**src/rtl/telemetry_fifo_writer_pkg.sv**
```systemverilog
// Shared types and constants for the telemetry frame writer.
package telemetry_fifo_writer_pkg;

    typedef enum logic [1:0] {
        ST_IDLE,
        ST_CSR_RD,
        ST_CSR_WAIT,
        ST_WRITE
    } state_t;

    localparam int unsigned FRAME_WORDS       = 4;
    localparam logic [2:0]  CSR_FILL_ADDR     = 3'd0;
    localparam logic [15:0] FRAME_TAG_DEFAULT = 16'hA55A;

    // One captured set of telemetry values.
    typedef struct packed {
        logic [15:0] temp;
        logic [15:0] temp2;
        logic [15:0] pw_fwd;
        logic [15:0] pw_rev;
        logic [15:0] iter;
    } snapshot_t;

endpackage

```
**src/rtl/telemetry_fifo_writer_if.sv**
```systemverilog
// Data and CSR ports of the FPGA-to-HPS FIFO as seen by the frame writer.
interface telemetry_fifo_writer_if;

    logic [31:0] fifo_writedata;
    logic        fifo_write;
    logic [2:0]  fifo_csr_address;
    logic        fifo_csr_read;
    logic [31:0] fifo_csr_readdata;
    logic        fifo_csr_write;
    logic [31:0] fifo_csr_writedata;

    modport master (
        output fifo_writedata, fifo_write,
        output fifo_csr_address, fifo_csr_read, fifo_csr_write, fifo_csr_writedata,
        input  fifo_csr_readdata
    );

    modport slave (
        input  fifo_writedata, fifo_write,
        input  fifo_csr_address, fifo_csr_read, fifo_csr_write, fifo_csr_writedata,
        output fifo_csr_readdata
    );

endinterface

```
**src/rtl/telemetry_checksum16.sv**
```systemverilog
// Seven-input modulo-2^16 adder producing the frame checksum.
module telemetry_checksum16 (
    input  logic [15:0] in0_i,
    input  logic [15:0] in1_i,
    input  logic [15:0] in2_i,
    input  logic [15:0] in3_i,
    input  logic [15:0] in4_i,
    input  logic [15:0] in5_i,
    input  logic [15:0] in6_i,
    output logic [15:0] sum_o
);

    // Carries out of bit 15 are simply discarded.
    assign sum_o = in0_i + in1_i + in2_i + in3_i + in4_i + in5_i + in6_i;

endmodule

```
**src/rtl/telemetry_fifo_writer.sv**
```systemverilog
// Frames telemetry snapshots into four 32-bit words and pushes them into the
// FPGA-to-HPS FIFO after checking its fill level; one trigger can wait as pending.
module telemetry_fifo_writer
    import telemetry_fifo_writer_pkg::*;
#(
    parameter int          FIFO_DEPTH = 256,
    parameter logic [15:0] FRAME_TAG  = FRAME_TAG_DEFAULT
) (
    input  logic                          clk_clk,
    input  logic                          reset_reset,
    input  logic                          enable,
    input  logic                          sample_valid,
    input  logic [15:0]                   temperature,
    input  logic [15:0]                   temperature2,
    input  logic [15:0]                   pw_forward,
    input  logic [15:0]                   pw_reversed,
    input  logic [15:0]                   iteration_number,
    telemetry_fifo_writer_if.master       fifo,
    output logic                          busy,
    output logic [15:0]                   frame_count,
    output logic [15:0]                   drop_count
);

    localparam logic [1:0] LAST_WORD = 2'(FRAME_WORDS - 1);

    state_t      state_q, state_d;
    logic [1:0]  idx_q, idx_d;
    snapshot_t   snap_q, snap_d, pend_snap_q, pend_snap_d, in_snap;
    logic        pending_q, pending_d;
    logic [15:0] seq_q, seq_d, frame_q, frame_d, drop_q, drop_d;
    logic [15:0] chk;
    logic        trig, room_ok, can_start;
    logic [1:0]  drop_inc;
    logic [16:0] drop_sum;

    assign trig    = sample_valid && enable;
    assign in_snap = '{temp: temperature, temp2: temperature2, pw_fwd: pw_forward,
                       pw_rev: pw_reversed, iter: iteration_number};
    // Wide compare so a fill level above FIFO_DEPTH reads as "no room".
    assign room_ok = ({1'b0, fifo.fifo_csr_readdata} + 33'(FRAME_WORDS)) <= 33'(FIFO_DEPTH);

    telemetry_checksum16 u_chk (
        .in0_i (FRAME_TAG),
        .in1_i (seq_q),
        .in2_i (snap_q.temp),
        .in3_i (snap_q.temp2),
        .in4_i (snap_q.pw_fwd),
        .in5_i (snap_q.pw_rev),
        .in6_i (snap_q.iter),
        .sum_o (chk)
    );

    assign fifo.fifo_csr_write     = 1'b0;
    assign fifo.fifo_csr_writedata = '0;
    assign busy        = (state_q != ST_IDLE) || pending_q;
    assign frame_count = frame_q;
    assign drop_count  = drop_q;

    // Next-state, counter updates and FIFO/CSR outputs.
    always_comb begin
        state_d               = state_q;
        idx_d                 = idx_q;
        snap_d                = snap_q;
        pend_snap_d           = pend_snap_q;
        pending_d             = pending_q;
        seq_d                 = seq_q;
        frame_d               = frame_q;
        drop_inc              = '0;
        can_start             = 1'b0;
        fifo.fifo_write       = 1'b0;
        fifo.fifo_writedata   = '0;
        fifo.fifo_csr_read    = 1'b0;
        fifo.fifo_csr_address = '0;

        unique case (state_q)
            ST_IDLE: can_start = 1'b1;
            ST_CSR_RD: begin
                fifo.fifo_csr_read    = 1'b1;
                fifo.fifo_csr_address = CSR_FILL_ADDR;
                state_d               = ST_CSR_WAIT;
            end
            ST_CSR_WAIT: begin
                if (room_ok) begin
                    state_d = ST_WRITE;
                    idx_d   = '0;
                end else begin
                    drop_inc  = drop_inc + 2'd1;
                    state_d   = ST_IDLE;
                    can_start = 1'b1;
                end
            end
            ST_WRITE: begin
                fifo.fifo_write = 1'b1;
                unique case (idx_q)
                    2'd0:    fifo.fifo_writedata = {FRAME_TAG, seq_q};
                    2'd1:    fifo.fifo_writedata = {snap_q.temp, snap_q.temp2};
                    2'd2:    fifo.fifo_writedata = {snap_q.pw_fwd, snap_q.pw_rev};
                    default: fifo.fifo_writedata = {snap_q.iter, chk};
                endcase
                if (idx_q == LAST_WORD) begin
                    seq_d     = seq_q + 16'd1;
                    frame_d   = (frame_q == '1) ? frame_q : frame_q + 16'd1;
                    state_d   = ST_IDLE;
                    can_start = 1'b1;
                end else begin
                    idx_d = idx_q + 2'd1;
                end
            end
            default: state_d = ST_IDLE;
        endcase

        // A trigger on the frame's last cycle starts the next frame directly;
        // that is the same timing as capturing it as pending and promoting it.
        if (can_start && pending_q) begin
            state_d   = ST_CSR_RD;
            snap_d    = pend_snap_q;
            pending_d = 1'b0;
        end
        if (trig) begin
            if (pending_q) begin
                drop_inc = drop_inc + 2'd1;
            end else if (can_start) begin
                state_d = ST_CSR_RD;
                snap_d  = in_snap;
            end else begin
                pending_d   = 1'b1;
                pend_snap_d = in_snap;
            end
        end

        drop_sum = {1'b0, drop_q} + 17'(drop_inc);
        drop_d   = drop_sum[16] ? '1 : drop_sum[15:0];
    end

    // State, snapshot and counter registers.
    always_ff @(posedge clk_clk or posedge reset_reset) begin
        if (reset_reset) begin
            state_q     <= ST_IDLE;
            idx_q       <= '0;
            snap_q      <= '0;
            pend_snap_q <= '0;
            pending_q   <= 1'b0;
            seq_q       <= '0;
            frame_q     <= '0;
            drop_q      <= '0;
        end else begin
            state_q     <= state_d;
            idx_q       <= idx_d;
            snap_q      <= snap_d;
            pend_snap_q <= pend_snap_d;
            pending_q   <= pending_d;
            seq_q       <= seq_d;
            frame_q     <= frame_d;
            drop_q      <= drop_d;
        end
    end

endmodule

```
**src/flat_wrapper.sv**
```systemverilog
// flat-port wrapper written by rule: the top's interface ports become plain ports
module telemetry_fifo_writer_flat import telemetry_fifo_writer_pkg::*;
#(
    parameter int          FIFO_DEPTH = 256,
    parameter logic [15:0] FRAME_TAG  = FRAME_TAG_DEFAULT
)
  (clk_clk, reset_reset, enable, sample_valid, temperature, temperature2, pw_forward, pw_reversed, iteration_number, busy, frame_count, drop_count, fifo_fifo_writedata, fifo_fifo_write, fifo_fifo_csr_address, fifo_fifo_csr_read, fifo_fifo_csr_write, fifo_fifo_csr_writedata, fifo_fifo_csr_readdata);
  telemetry_fifo_writer_if fifo_i ();
  input  logic clk_clk;
  input  logic reset_reset;
  input  logic enable;
  input  logic sample_valid;
  input  logic [15:0] temperature;
  input  logic [15:0] temperature2;
  input  logic [15:0] pw_forward;
  input  logic [15:0] pw_reversed;
  input  logic [15:0] iteration_number;
  output logic busy;
  output logic [15:0] frame_count;
  output logic [15:0] drop_count;
  output wire logic [$bits(fifo_i.fifo_writedata)-1:0] fifo_fifo_writedata;
  output wire logic [$bits(fifo_i.fifo_write)-1:0] fifo_fifo_write;
  output wire logic [$bits(fifo_i.fifo_csr_address)-1:0] fifo_fifo_csr_address;
  output wire logic [$bits(fifo_i.fifo_csr_read)-1:0] fifo_fifo_csr_read;
  output wire logic [$bits(fifo_i.fifo_csr_write)-1:0] fifo_fifo_csr_write;
  output wire logic [$bits(fifo_i.fifo_csr_writedata)-1:0] fifo_fifo_csr_writedata;
  input wire logic [$bits(fifo_i.fifo_csr_readdata)-1:0] fifo_fifo_csr_readdata;
  assign fifo_fifo_writedata = fifo_i.fifo_writedata;
  assign fifo_fifo_write = fifo_i.fifo_write;
  assign fifo_fifo_csr_address = fifo_i.fifo_csr_address;
  assign fifo_fifo_csr_read = fifo_i.fifo_csr_read;
  assign fifo_fifo_csr_write = fifo_i.fifo_csr_write;
  assign fifo_fifo_csr_writedata = fifo_i.fifo_csr_writedata;
  assign fifo_i.fifo_csr_readdata = fifo_fifo_csr_readdata;
  telemetry_fifo_writer #(.FIFO_DEPTH(FIFO_DEPTH), .FRAME_TAG(FRAME_TAG)) u_core (.clk_clk(clk_clk), .reset_reset(reset_reset), .enable(enable), .sample_valid(sample_valid), .temperature(temperature), .temperature2(temperature2), .pw_forward(pw_forward), .pw_reversed(pw_reversed), .iteration_number(iteration_number), .fifo(fifo_i), .busy(busy), .frame_count(frame_count), .drop_count(drop_count));
endmodule
```
**config.mk**
```make
export PLATFORM = ihp-sg13g2
export DESIGN_NAME = telemetry_fifo_writer_flat
export DESIGN_NICKNAME = d
export VERILOG_FILES = /design/src/rtl/telemetry_fifo_writer_pkg.sv /design/src/rtl/telemetry_fifo_writer_if.sv /design/src/rtl/telemetry_checksum16.sv /design/src/rtl/telemetry_fifo_writer.sv /design/src/flat_wrapper.sv
export SDC_FILE = /design/constraint.sdc
export NUM_CORES = 1
export LEC_CHECK = 0
export BUFFER_PORTS_ARGS = -buffer_cell sg13g2_buf_2
export CORE_ASPECT_RATIO = 0.7
export CORE_MARGIN = 25
export CORE_UTILIZATION = 35
export CTS_CLUSTER_DIAMETER = 80
export DETAILED_ROUTE_END_ITERATION = 10
export GPL_ROUTABILITY_DRIVEN = 0
export PLACE_DENSITY_LB_ADDON = 0.25
export SYNTH_ARGS = -nofsm -noshare
export SYNTH_HDL_FRONTEND = slang
export SYNTH_SLANG_ARGS = --single-unit
```
**constraint.sdc**
```tcl
create_clock -name clk_clk -period 9.8 [get_ports clk_clk]
set_clock_uncertainty 0.2 [all_clocks]
set_input_delay 2.94 -clock clk_clk [delete_from_list [all_inputs] [get_ports clk_clk]]
set_output_delay 2.94 -clock clk_clk [all_outputs]
set_load 0.01 [all_outputs]
```
=== Yosys cells after proc, flatten, opt, wreduce, memory -nomap -nowiden ===
Index checks and enable logic that the tools add are counted.

* Register bits after elaboration: 213
* Input bits: 116
* Word-level logic and storage cells: 82
* Output and inout port bits: 103

* Bitwise logic cells: 3
* Add/subtract/negate cells: 12
* Magnitude comparators: 1
* Reductions and logical operators: 11
* Multiplexer cells: 30
* Equality and inequality tests: 9

{| class="wikitable"
|+ Operators by type and width
! operator !! count
|-
| $mux 80 || 4
|-
| $pmux 32 s3 || 1
|-
| $add 16x16->16 || 5
|-
| $add 32x3->33 const B || 1
|-
| $le 33x9->1 const B || 1
|-
| $add 16x1->16 const B || 2
|-
| $mux 32 || 1
|-
| $mux 2 || 11
|-
| $add 16x2->17 || 1
|-
| $add 16x16->16 const A || 1
|-
| $eq 16x16->1 const B || 1
|-
| $mux 16 || 1
|-
| $mux 1 || 9
|-
| $reduce_and 3->1 || 3
|-
| $eq 2x2->1 const B || 4
|-
| $pmux 2 s3 || 1
|-
| $add 2x1->2 const B || 2
|-
| $eq 2x1->1 const B || 2
|-
| $logic_not 2->1 || 2
|-
| $pmux 2 s2 || 1
|-
| $reduce_bool 2->1 || 2
|-
| $not 1->1 || 3
|-
| $pmux 1 s3 || 1
|-
| $logic_and 1x1->1 || 2
|-
| 4 further kinds || 4
|}

=== Depth between registers and ports, before layout ===
Gate-level depths: netlist (run 1).

* Word-level depth: 9
* Mapped depth: 21
* Gate-level depth less buffers: 14

=== By module ===
Synthesis (run 1) repeated with hierarchy kept, for this count alone.

* Cells, all modules: 1897
* Area total of the unflattened synthesis: 28625.1 um^2

{| class="wikitable"
|+ By module, submodules not included
! module !! cells an instance !! times used !! area each (um^2)
|-
| telemetry_fifo_writer || 1156 || 1 || 20932.9
|-
| telemetry_checksum16 || 741 || 1 || 7692.2
|}

=== Worst setup path after synthesis (run 1) ===
Ideal clock, no wire load.

* Path kind: register to output
* Start: register u_core.snap_q[19] (netlist bit)
* End: output port fifo_fifo_writedata[15]
* Cell stages (with the launch flop): 19
* Path buffers: 4
* Path slack: 4201 ps
* Data arrival time: 2459 ps
* Cell sequence: dfrbpq_1 buf_8 xnor2_1 xor2_1 mux2_1 nor4_1 xnor2_1 xnor2_1 o21ai_1 a22oi_1 a22oi_1 or2_2 buf_8 a21o_2 buf_8 a22oi_1 buf_4 mux2_1 a21o_1

* Cells in the longest elaborated chain, start to end: 4

{| class="wikitable"
|+ RTL lines
! element !! line !! RTL
|-
| from (decl) || telemetry_fifo_writer.sv:28 || <nowiki>snapshot_t snap_q, snap_d, pend_snap_q, pend_snap_d, in_snap;</nowiki>
|-
| from (signal assigned) || telemetry_fifo_writer.sv:149 || <nowiki>snap_q <= snap_d;</nowiki>
|-
| $add 16x16->16 (2 in series) || telemetry_checksum16.sv:14 || <nowiki>assign sum_o = in0_i + in1_i + in2_i + in3_i + in4_i + in5_i + in6_i;</nowiki>
|-
| $pmux 32 s3 || telemetry_fifo_writer.sv:94 || <nowiki>unique case (idx_q)</nowiki>
|-
| $mux 32 || telemetry_fifo_writer.sv:75 || <nowiki>unique case (state_q)</nowiki>
|-
| to (decl) || flat_wrapper.sv:21 || <nowiki>output wire logic [$bits(fifo_i.fifo_writedata)-1:0] fifo_fifo_writedata;</nowiki>
|}

Every way passes these cells.

=== Worst setup path after layout (run 1) ===
* Start: register u_core.snap_q[4] (netlist bit)
* End: output port fifo_fifo_writedata[15]

* Cells in the longest elaborated chain, start to end: 3

{| class="wikitable"
|+ RTL lines
! element !! line
|-
| $add 16x16->16 || telemetry_checksum16.sv:14
|-
| $pmux 32 s3 || telemetry_fifo_writer.sv:94
|-
| $mux 32 || telemetry_fifo_writer.sv:75
|}

Every way passes these cells.

==> results of run 1 <==
## worst max-delay path by stage
| stage | slack [ns] | depth (start not counted) | startpoint | endpoint |
|---|---|---|---|---|
| 6_report | 3.43 | 15 | u_core.snap_q[4] | fifo_fifo_writedata[15] |
| 5_1_grt | 3.15 | 15 | u_core.snap_q[4] | fifo_fifo_writedata[15] |
| 4_1_cts | 3.38 | 15 | u_core.snap_q[4] | fifo_fifo_writedata[15] |
| 3_5_place_dp | 3.52 | 14 | fifo_fifo_csr_readdata[4] | u_core.pend_snap_q[70] |
| 2_1_floorplan | 2.84 | 1 | reset_reset | u_core.drop_count[0] |
| 3_3_place_gp | 3.62 | 14 | fifo_fifo_csr_readdata[4] | u_core.pend_snap_q[52] |
## layout make-up
type / instances / area [um2] / share of cell area, %
Clock buffer: 47 / 2090 / 7.01
Multi-Input combinational cell: 1243 / 14000 / 47.1
Sequential cell: 213 / 10400 / 35.0
Clock inverter: 3 / 23.6 / 0.0792
Tie cell: 36 / 261 / 0.877
Inverter: 36 / 201 / 0.676
Timing Repair Buffer: 331 / 2730 / 9.18
## routing by layer
layer,GRT usage [%],wire [um]
Metal4,0.0852,1400
Metal3,13.2,30800
Metal2,17.8,33600
Metal5,0,5
## sequential cells by signal, summed over array words and instances, names as in the netlist
register and cells:
u_core.pending_q 1, u_core.seq_q 16, u_core.snap_q 80, u_core.frame_count 16, u_core.idx_q 2, u_core.drop_count 16
u_core.pend_snap_q 80, u_core.state_q 2
## cells in the mapped netlist (13+ instances only)
master / instances
sg13g2_a22oi_1: 187
sg13g2_buf_2: 35
sg13g2_buf_8: 21
sg13g2_and2_1: 42
sg13g2_xnor2_1: 141
sg13g2_a221oi_1: 18
sg13g2_nand4_1: 27
sg13g2_nor4_1: 16
sg13g2_a21oi_1: 71
sg13g2_nor3_1: 25
sg13g2_nand2b_1: 17
sg13g2_buf_1: 194
sg13g2_nor2b_1: 13
sg13g2_and3_1: 13
sg13g2_a21o_1: 33
sg13g2_nand2_1: 100
sg13g2_inv_1: 35
sg13g2_dfrbpq_1: 213
sg13g2_mux2_1: 109
sg13g2_xor2_1: 40
sg13g2_nand3_1: 48
sg13g2_o21ai_1: 162
sg13g2_nor2_1: 104
sg13g2_or2_1: 25
## kinds of logic after synthesis
kind of cell,Yosys count,synth area share [%]
xor+xnor,181,9.66
flops,213,38.4
other cells,1,0.0267
buf+inv,301,10.0
compound gates,476,18.0
mux,119,8.54
simple gates,467,15.4
## through the flow
step / hold WS, ns / cells
3_5_place_dp: 0.0846 / 1859
3_3_place_gp: 0.0817 / 1859
4_1_cts: 0.0941 / 1909
2_1_floorplan: 0.0797 / 1793
6_report: 0.0915 / 1909
5_1_grt: 0.112 / 1909
==> metrics, run 1 <==
post-layout util 38.8%; Mean Syn Cell Area 15.5 um2; number of buffers inserted during clock tree synthesis 40; count of antenna diodes in the layout 0; distinct cell type count after synthesis 42; total of flip-flops plus latches after synthesis 213; Max stage delay cell, worst path sg13g2_xnor2_1; data arrival time of the critical path 3.23 ns; DRC violation count after routing 0; hold crit path type flip-flop to flip-flop; RSZ-0062 raised after global routing false; dominant cell type by area after synthesis sg13g2_dfrbpq_1; Floorplan Core Area 76700 um2; pins over their fanout limit 0; Worst Tran Pin Value 0.544 ns; Max-Slew Margin vs Limit 78.3%; iteration count of the initial detailed-routing pass 5; number of buffer and inverter instances along the worst setup path 1; post-synthesis cell area 27200 um2; Hold Path Origin u_core.frame_count[6]; Post-Place Setup Slack 3.52 ns; worst hold stages 1; standard cell area after detailed placement 27700 um2; cell repeated most along the worst path sg13g2_xnor2_1; root buffer cell sg13g2_buf_16; Hold Path End u_core.frame_count[6]; WL/cell 34.5 um; largest net degree at the start of global routing 9; highest net fanout along the worst path 8; top library cells by usage in the layout, fill and taps aside 213 x sg13g2_dfrbpq_1, 187 x sg13g2_a22oi_1, 182 x sg13g2_buf_2, 162 x sg13g2_o21ai_1, 149 x sg13g2_buf_1; Final Slew Violations 0; vertical die dimension 283 um; number of nets in the layout 2017; vias in the first global route 13.5k; cell count of the worst reg-to-reg path 11; kind of critical path flip-flop to output port; number of buffers inserted for hold repair after clock tree synthesis 0; worst path cell trace xnor2_1, xnor2_1, xnor2_1, xnor2_1, xnor2_1, xnor2_1, o21ai_1, a22oi_1, a22oi_1, or2_2, a21o_2, a22oi_1, mux2_1, a21o_1, buf_2; post-CTS setup buffers 0; outcome completed; first-pass GRT wire length 98.6 mm; clock tree sinks 213; row count 61; number of levels in the clock H-tree 3; Reg2Reg Launch Point u_core.state_q[0]; type of element launching the critical path flip-flop; Post-Syn Instances 1758; tapcells inserted 0; Total Routing Usage GR 7.66%; number of DRC markers in iteration 0 675; initial cell density of the core 35.5%; Top FF cell, synth sg13g2_dfrbpq_1; via count 12.9k; worst-case register-to-register setup slack 6.76 ns; Period minus WS final 6.37 ns; die area 109000 um2; number of instances resized during post-cts repair 0; CTS tree built; top cells by area in the synthesized netlist sg13g2_dfrbpq_1 38%, sg13g2_xnor2_1 7.5%, sg13g2_a22oi_1 7.5%; total of buffers placed on input and output ports 182; count of fill cells added during filler insertion 4813; per-cell via count in the routed design 6.76; Setup WS post-layout 3.43 ns; count of yosys warnings during synthesis 1; max frequency 157 MHz; Worst path top cell family by delay XOR/XNOR gates; CTS Buffer Depth 3; peak per-stage delay on the critical path 0.31 ns; sequential area share after synthesis 38.4%; register clock-pin slew on the reported worst setup and hold paths 0.02 ns; Layout area overhead 9.43%; Total Negative Setup Slacks 0 ns; total half-perimeter wirelength after legalization and detailed placement 53.5 mm; endpoint of the worst register-to-register path u_core.snap_q[50]; Final period util 65.0%; share of the synthesized area in the top cell type 38.4%; post-route design area 29800 um2; Total Wirelength 65.8 mm; type of element capturing the critical path output port; post-route antenna net violation count 0; count of endpoints failing setup in the final report 0; die boundary width 383 um; most common cell after layout, fill and taps aside sg13g2_dfrbpq_1; reported max-cap violation count 0; clock insertion delay at the later pin of the skew report 0.26 ns; CP Data Required Time 6.66 ns; Final Hold Viols 0; proportion of layout cells with a drive suffix above 1 13.3%; number of ports placed on the die boundary 219; number of antenna violations at the first check in global routing 0; Remaining Overflow, GRT 0
Power of run 1 is not shown: default switching activity piles up to over one toggle a cycle in this logic, so the estimate is an artifact.
==> run 2, diff against run 1 <==
Clock period 9.8 ns to 5.7 ns, I/O delays scaled along.
==> metrics, run 2 (same netlist as run 1, synthesis figures left out) <==
Max stage delay cell, worst path sg13g2_xnor2_1; highest net fanout along the worst path 8 (unchanged); Total Wirelength 64.9 mm (-1.3%); endpoint of the worst register-to-register path u_core.seq_q[15]; cell repeated most along the worst path sg13g2_xnor2_1; clock tree sinks 213 (unchanged); register clock-pin slew on the reported worst setup and hold paths 0.02 ns (about the same); top library cells by usage in the layout, fill and taps aside 213 x sg13g2_dfrbpq_1, 187 x sg13g2_a22oi_1, 183 x sg13g2_buf_2, 162 x sg13g2_o21ai_1, 145 x sg13g2_buf_1; routed length on Metal4 1.28 mm (-8.6%); outcome completed; kind of critical path flip-flop to output port; count of endpoints failing setup in the final report 0 (unchanged); standard cell area after detailed placement 27700 um2 (about the same); number of buffer and inverter instances along the worst setup path 1 (unchanged); final cell count without fillers 1906 (-0.16%); Final period util 89.6%; pins over their fanout limit 0 (unchanged); Reg2Reg Launch Point u_core.state_q[0]; number of DRC markers in iteration 0 679 (+0.59%); Floorplan Core Area 76700 um2 (unchanged); WL/cell 34.1 um (-1.2%); number of nets in the layout 2014 (-0.15%); total half-perimeter wirelength after legalization and detailed placement 52.6 mm (-1.6%); clock insertion delay at the later pin of the skew report 0.26 ns (about the same); peak per-stage delay on the critical path 0.30 ns (about the same); Worst Tran Pin Value 0.540 ns (-0.00401 ns); max frequency 196 MHz; cell count of the worst reg-to-reg path 12 (+1); wire length on Metal2 33.5 mm (-0.25%); number of buffers inserted for hold repair after clock tree synthesis 0 (unchanged); iteration count of the initial detailed-routing pass 5 (unchanged); highest metal layer with signal wires Metal4; largest net degree at the start of global routing 9 (unchanged); largest registers ranked by flip-flop count u_core.pend_snap_q (80), u_core.snap_q (80); die area 109000 um2 (unchanged); first-pass GRT wire length 96.3 mm (-2.3%); Total Routing Usage GR 7.51% (-0.15 points); reported max-cap violation count 0 (unchanged); post-CTS setup buffers 0 (unchanged); Hold Path Origin u_core.frame_count[7]; Period minus WS final 5.11 ns; initial cell density of the core 35.5% (unchanged); wire length on Metal3 30.1 mm (-2.1%); Fin Hold WS 0.0893 ns (-0.00211 ns); vias in the first global route 13.1k (-2.7%); number of antenna violations at the first check in global routing 0 (unchanged); number of levels in the clock H-tree 3 (unchanged); dpl cells 1857 (-0.11%); worst path cell trace xnor2_1, xnor2_1, xnor2_1, xnor2_1, xnor2_1, xnor2_1, o21ai_1, a22oi_1, a22oi_1, or2_2, a21o_2, a22oi_1, mux2_1, a21o_1, buf_2; DRC violation count after routing 0 (unchanged); Total Negative Setup Slacks 0 ns (unchanged); post-route antenna net violation count 0 (unchanged); number of buffers inserted during clock tree synthesis 39 (-2.5%); row count 61 (unchanged); worst hold stages 1 (unchanged); hold crit path type flip-flop to flip-flop; total of buffers placed on input and output ports 182 (unchanged); tapcells inserted 0 (unchanged); number of instances resized during post-cts repair 0 (unchanged); root buffer cell sg13g2_buf_16; type of element capturing the critical path output port; Remaining Overflow, GRT 0 (unchanged); count of antenna diodes in the layout 0 (unchanged); Max-Slew Margin vs Limit 78.5% (+0.16 points); post-route design area 29700 um2 (-0.34%); number of ports placed on the die boundary 219 (unchanged); data arrival time of the critical path 3.20 ns (-0.03 ns); CP Data Required Time 3.79 ns (-2.87 ns); CTS tree built; RSZ-0062 raised after global routing false; most common cell after layout, fill and taps aside sg13g2_dfrbpq_1; CTS Buffer Depth 3 (unchanged); worst-case register-to-register setup slack 2.48 ns (-4.28 ns); Final Slew Violations 0 (unchanged); vertical die dimension 283 um (unchanged); Hold Path End u_core.frame_count[7]; per-cell via count in the routed design 6.81 (+0.74%); Layout area overhead 9.06%; proportion of layout cells with a drive suffix above 1 13.4% (+0.073 points); type of element launching the critical path flip-flop; Worst path top cell family by delay XOR/XNOR gates; via count 13.0k (+0.58%); die boundary width 383 um (unchanged); Final Hold Viols 0 (unchanged)
-- run 2: how the worst max path moves through the flow --
stage | from | endpoint | slack [ns] | cells after the start
after floorplan | u_core.snap_q[19] | fifo_fifo_writedata[15] | 1.33 | 18
after global placement | u_core.snap_q[4] | fifo_fifo_writedata[15] | 0.94 | 15
after detailed placement | u_core.snap_q[4] | fifo_fifo_writedata[15] | 0.88 | 15
after CTS | u_core.snap_q[4] | fifo_fifo_writedata[15] | 0.55 | 15
after global routing | u_core.snap_q[5] | fifo_fifo_writedata[15] | 0.26 | 15
final | u_core.snap_q[4] | fifo_fifo_writedata[15] | 0.59 | 15
-- run 2: through the flow --
stage,setup WS (ns),utilization (%)
after global placement,0.943,36.1
after detailed placement,0.884,36.1
final,0.594,38.7
after floorplan,1.33,-
after CTS,0.554,38.7
after global routing,0.256,38.7
-- run 2: per-layer routing --
metal	global-route usage, %	vias up
Metal3	12.8	250
Metal4	0.0929	0
Metal1	-	6559
Metal5	0	-
Metal2	17.7	6175
-- run 2: cell type report --
class,instances,area (um2)
inverter,36,203
multi-input combinational,1243,14000
sequential,213,10400
tie,36,261
timing repair buffer,329,2730
clock inverter,5,39.9
clock buffer,44,1970
fill,4800,47000
Power of run 2 is left out for the same reason.
==> run 3, diff against run 2 <==
Settings changed: HOLD_SLACK_MARGIN from default to 0.15, PLACE_DENSITY_LB_ADDON 0.25 to 0.15.
Clock period 5.7 ns to 4.8 ns, I/O delays scaled along.
==> metrics, run 3 (same netlist as run 1, synthesis figures left out) <==
outcome completed; row count 61 (unchanged); number of levels in the clock H-tree 3 (unchanged); hold crit path type flip-flop to flip-flop; number of nets in the layout 2227 (+11%); root buffer cell sg13g2_buf_16; Final period util 95.7%; largest registers ranked by flip-flop count u_core.pend_snap_q (80), u_core.snap_q (80); max frequency 218 MHz; via count 13.9k (+7.2%); Period minus WS final 4.59 ns; CP Data Required Time 3.16 ns (-0.63 ns); kind of critical path flip-flop to output port; Final Slew Violations 0 (unchanged); Total Routing Usage GR 8.19% (+0.68 points); CTS Buffer Depth 3 (unchanged); post-route antenna net violation count 0 (unchanged); tapcells inserted 0 (unchanged); Final Hold Viols 0 (unchanged); die boundary width 383 um (unchanged); Max-Slew Margin vs Limit 81.2% (+2.7 points); first-pass GRT wire length 104 mm (+7.9%); clock insertion delay at the later pin of the skew report 0.27 ns (about the same); clock tree sinks 213 (unchanged); count of fill cells added during filler insertion 4752 (-1.0%); vertical die dimension 283 um (unchanged); type of element capturing the critical path output port; Total Wirelength 71.4 mm (+9.9%); most common cell after layout, fill and taps aside sg13g2_buf_1; die area 109000 um2 (unchanged); Remaining Overflow, GRT 0 (unchanged); data arrival time of the critical path 2.95 ns (-0.25 ns); total of buffers placed on input and output ports 182 (unchanged); reported max-cap violation count 0 (unchanged); number of ports placed on the die boundary 219 (unchanged); Floorplan Core Area 76700 um2 (unchanged); DRC violation count after routing 0 (unchanged); Layout area overhead 19.2%; highest net fanout along the worst path 6 (-2); type of element launching the critical path flip-flop; per-cell via count in the routed design 6.57 (-3.5%); CTS tree built; number of buffers inserted during clock tree synthesis 40 (+2.6%); number of DRC markers in iteration 0 792 (+17%); total half-perimeter wirelength after legalization and detailed placement 55.7 mm (+5.8%); number of antenna violations at the first check in global routing 0 (unchanged); initial cell density of the core 35.5% (unchanged); largest net degree at the start of global routing 9 (unchanged); WL/cell 33.7 um (-1.2%); count of antenna diodes in the layout 0 (unchanged); proportion of layout cells with a drive suffix above 1 13.7% (+0.31 points); iteration count of the initial detailed-routing pass 5 (unchanged); vias in the first global route 14.0k (+6.4%); count of endpoints failing setup in the final report 0 (unchanged); Worst Tran Pin Value 0.471 ns (-0.0683 ns); top library cells by usage in the layout, fill and taps aside 227 x sg13g2_buf_1, 200 x sg13g2_dfrbpq_1, 199 x sg13g2_buf_2, 187 x sg13g2_a22oi_1, 162 x sg13g2_o21ai_1; Total Negative Setup Slacks 0 ns (unchanged); register clock-pin slew on the reported worst setup and hold paths 0.02 ns (about the same); pins over their fanout limit 0 (unchanged)
run 3: cell type report:
type	count	area, um2	area share (%)
multi-input combinational	1243	14100	43.4
sequential	213	10500	32.2
timing repair buffer	541	5330	16.4
clock buffer	47	2090	6.44
tie	36	261	0.805
inverter	36	203	0.626
clock inverter	3	21.8	0.0671
run 3: worst paths after layout:
kind	startpoint	cells after the start	slack (ns)	end
worst min register to register	u_core.seq_q[8]	2	0.15	u_core.seq_q[9]
worst min-delay path	u_core.seq_q[8]	2	0.15	u_core.seq_q[9]
max in group asynchronous	reset_reset	6	2.07	u_core.pend_snap_q[55]
worst max-delay path	u_core.snap_q[16]	18	0.21	fifo_fifo_writedata[10]
worst max register to register	u_core.state_q[0]	13	1.55	u_core.seq_q[15]
min in group asynchronous	reset_reset	2	1.27	u_core.drop_count[11]
run 3: layer usage:
metal,GRT usage (%),wire length (um),vias up
Metal1,-,-,6975
Metal2,18.2,35300,6570
Metal3,14.8,34300,365
Metal4,0.136,1750,15
Metal5,0,41,-
run 3: critical path, stage by stage, from the launching register on:
cell	delay (ns)
sg13g2_dfrbpq_2	0.21
sg13g2_o21ai_1	0.22
sg13g2_buf_2	0.16
sg13g2_buf_1	0.09
sg13g2_a221oi_1	0.07
sg13g2_a21oi_1	0.11
sg13g2_o21ai_1	0.09
sg13g2_o21ai_1	0.18
sg13g2_nand3_1	0.18
sg13g2_and2_1	0.13
sg13g2_or3_2	0.19
sg13g2_a22oi_1	0.13
sg13g2_buf_1	0.11
sg13g2_nor2_2	0.07
sg13g2_o21ai_1	0.11
sg13g2_nand4_1	0.17
sg13g2_mux2_1	0.20
sg13g2_a21o_1	0.15
sg13g2_buf_2	0.11
run 3: timing repair:
item	CTS	global route
setup buffers	2	72
hold buffers	114	1
pin swaps	1	48
resized for setup	0	23
setup endpoints to repair	2	8
hold endpoints to repair	178	1
run 3: stage by stage:
stage	setup slack (ns)	hold WS (ns)	cells	area, um2	utilization (%)
finish	0.209	0.146	2119	32400	42.3
detailed placement	0.261	0.0853	1880	27800	36.3
floorplan	0.701	0.0797	1793	27500	-
CTS	0.0402	0.151	2046	31800	41.5
global placement	0.306	0.0835	1880	27800	36.3
global route	-0.0660	0.169	2119	32400	42.3
Power of run 3 is left out for the same reason.
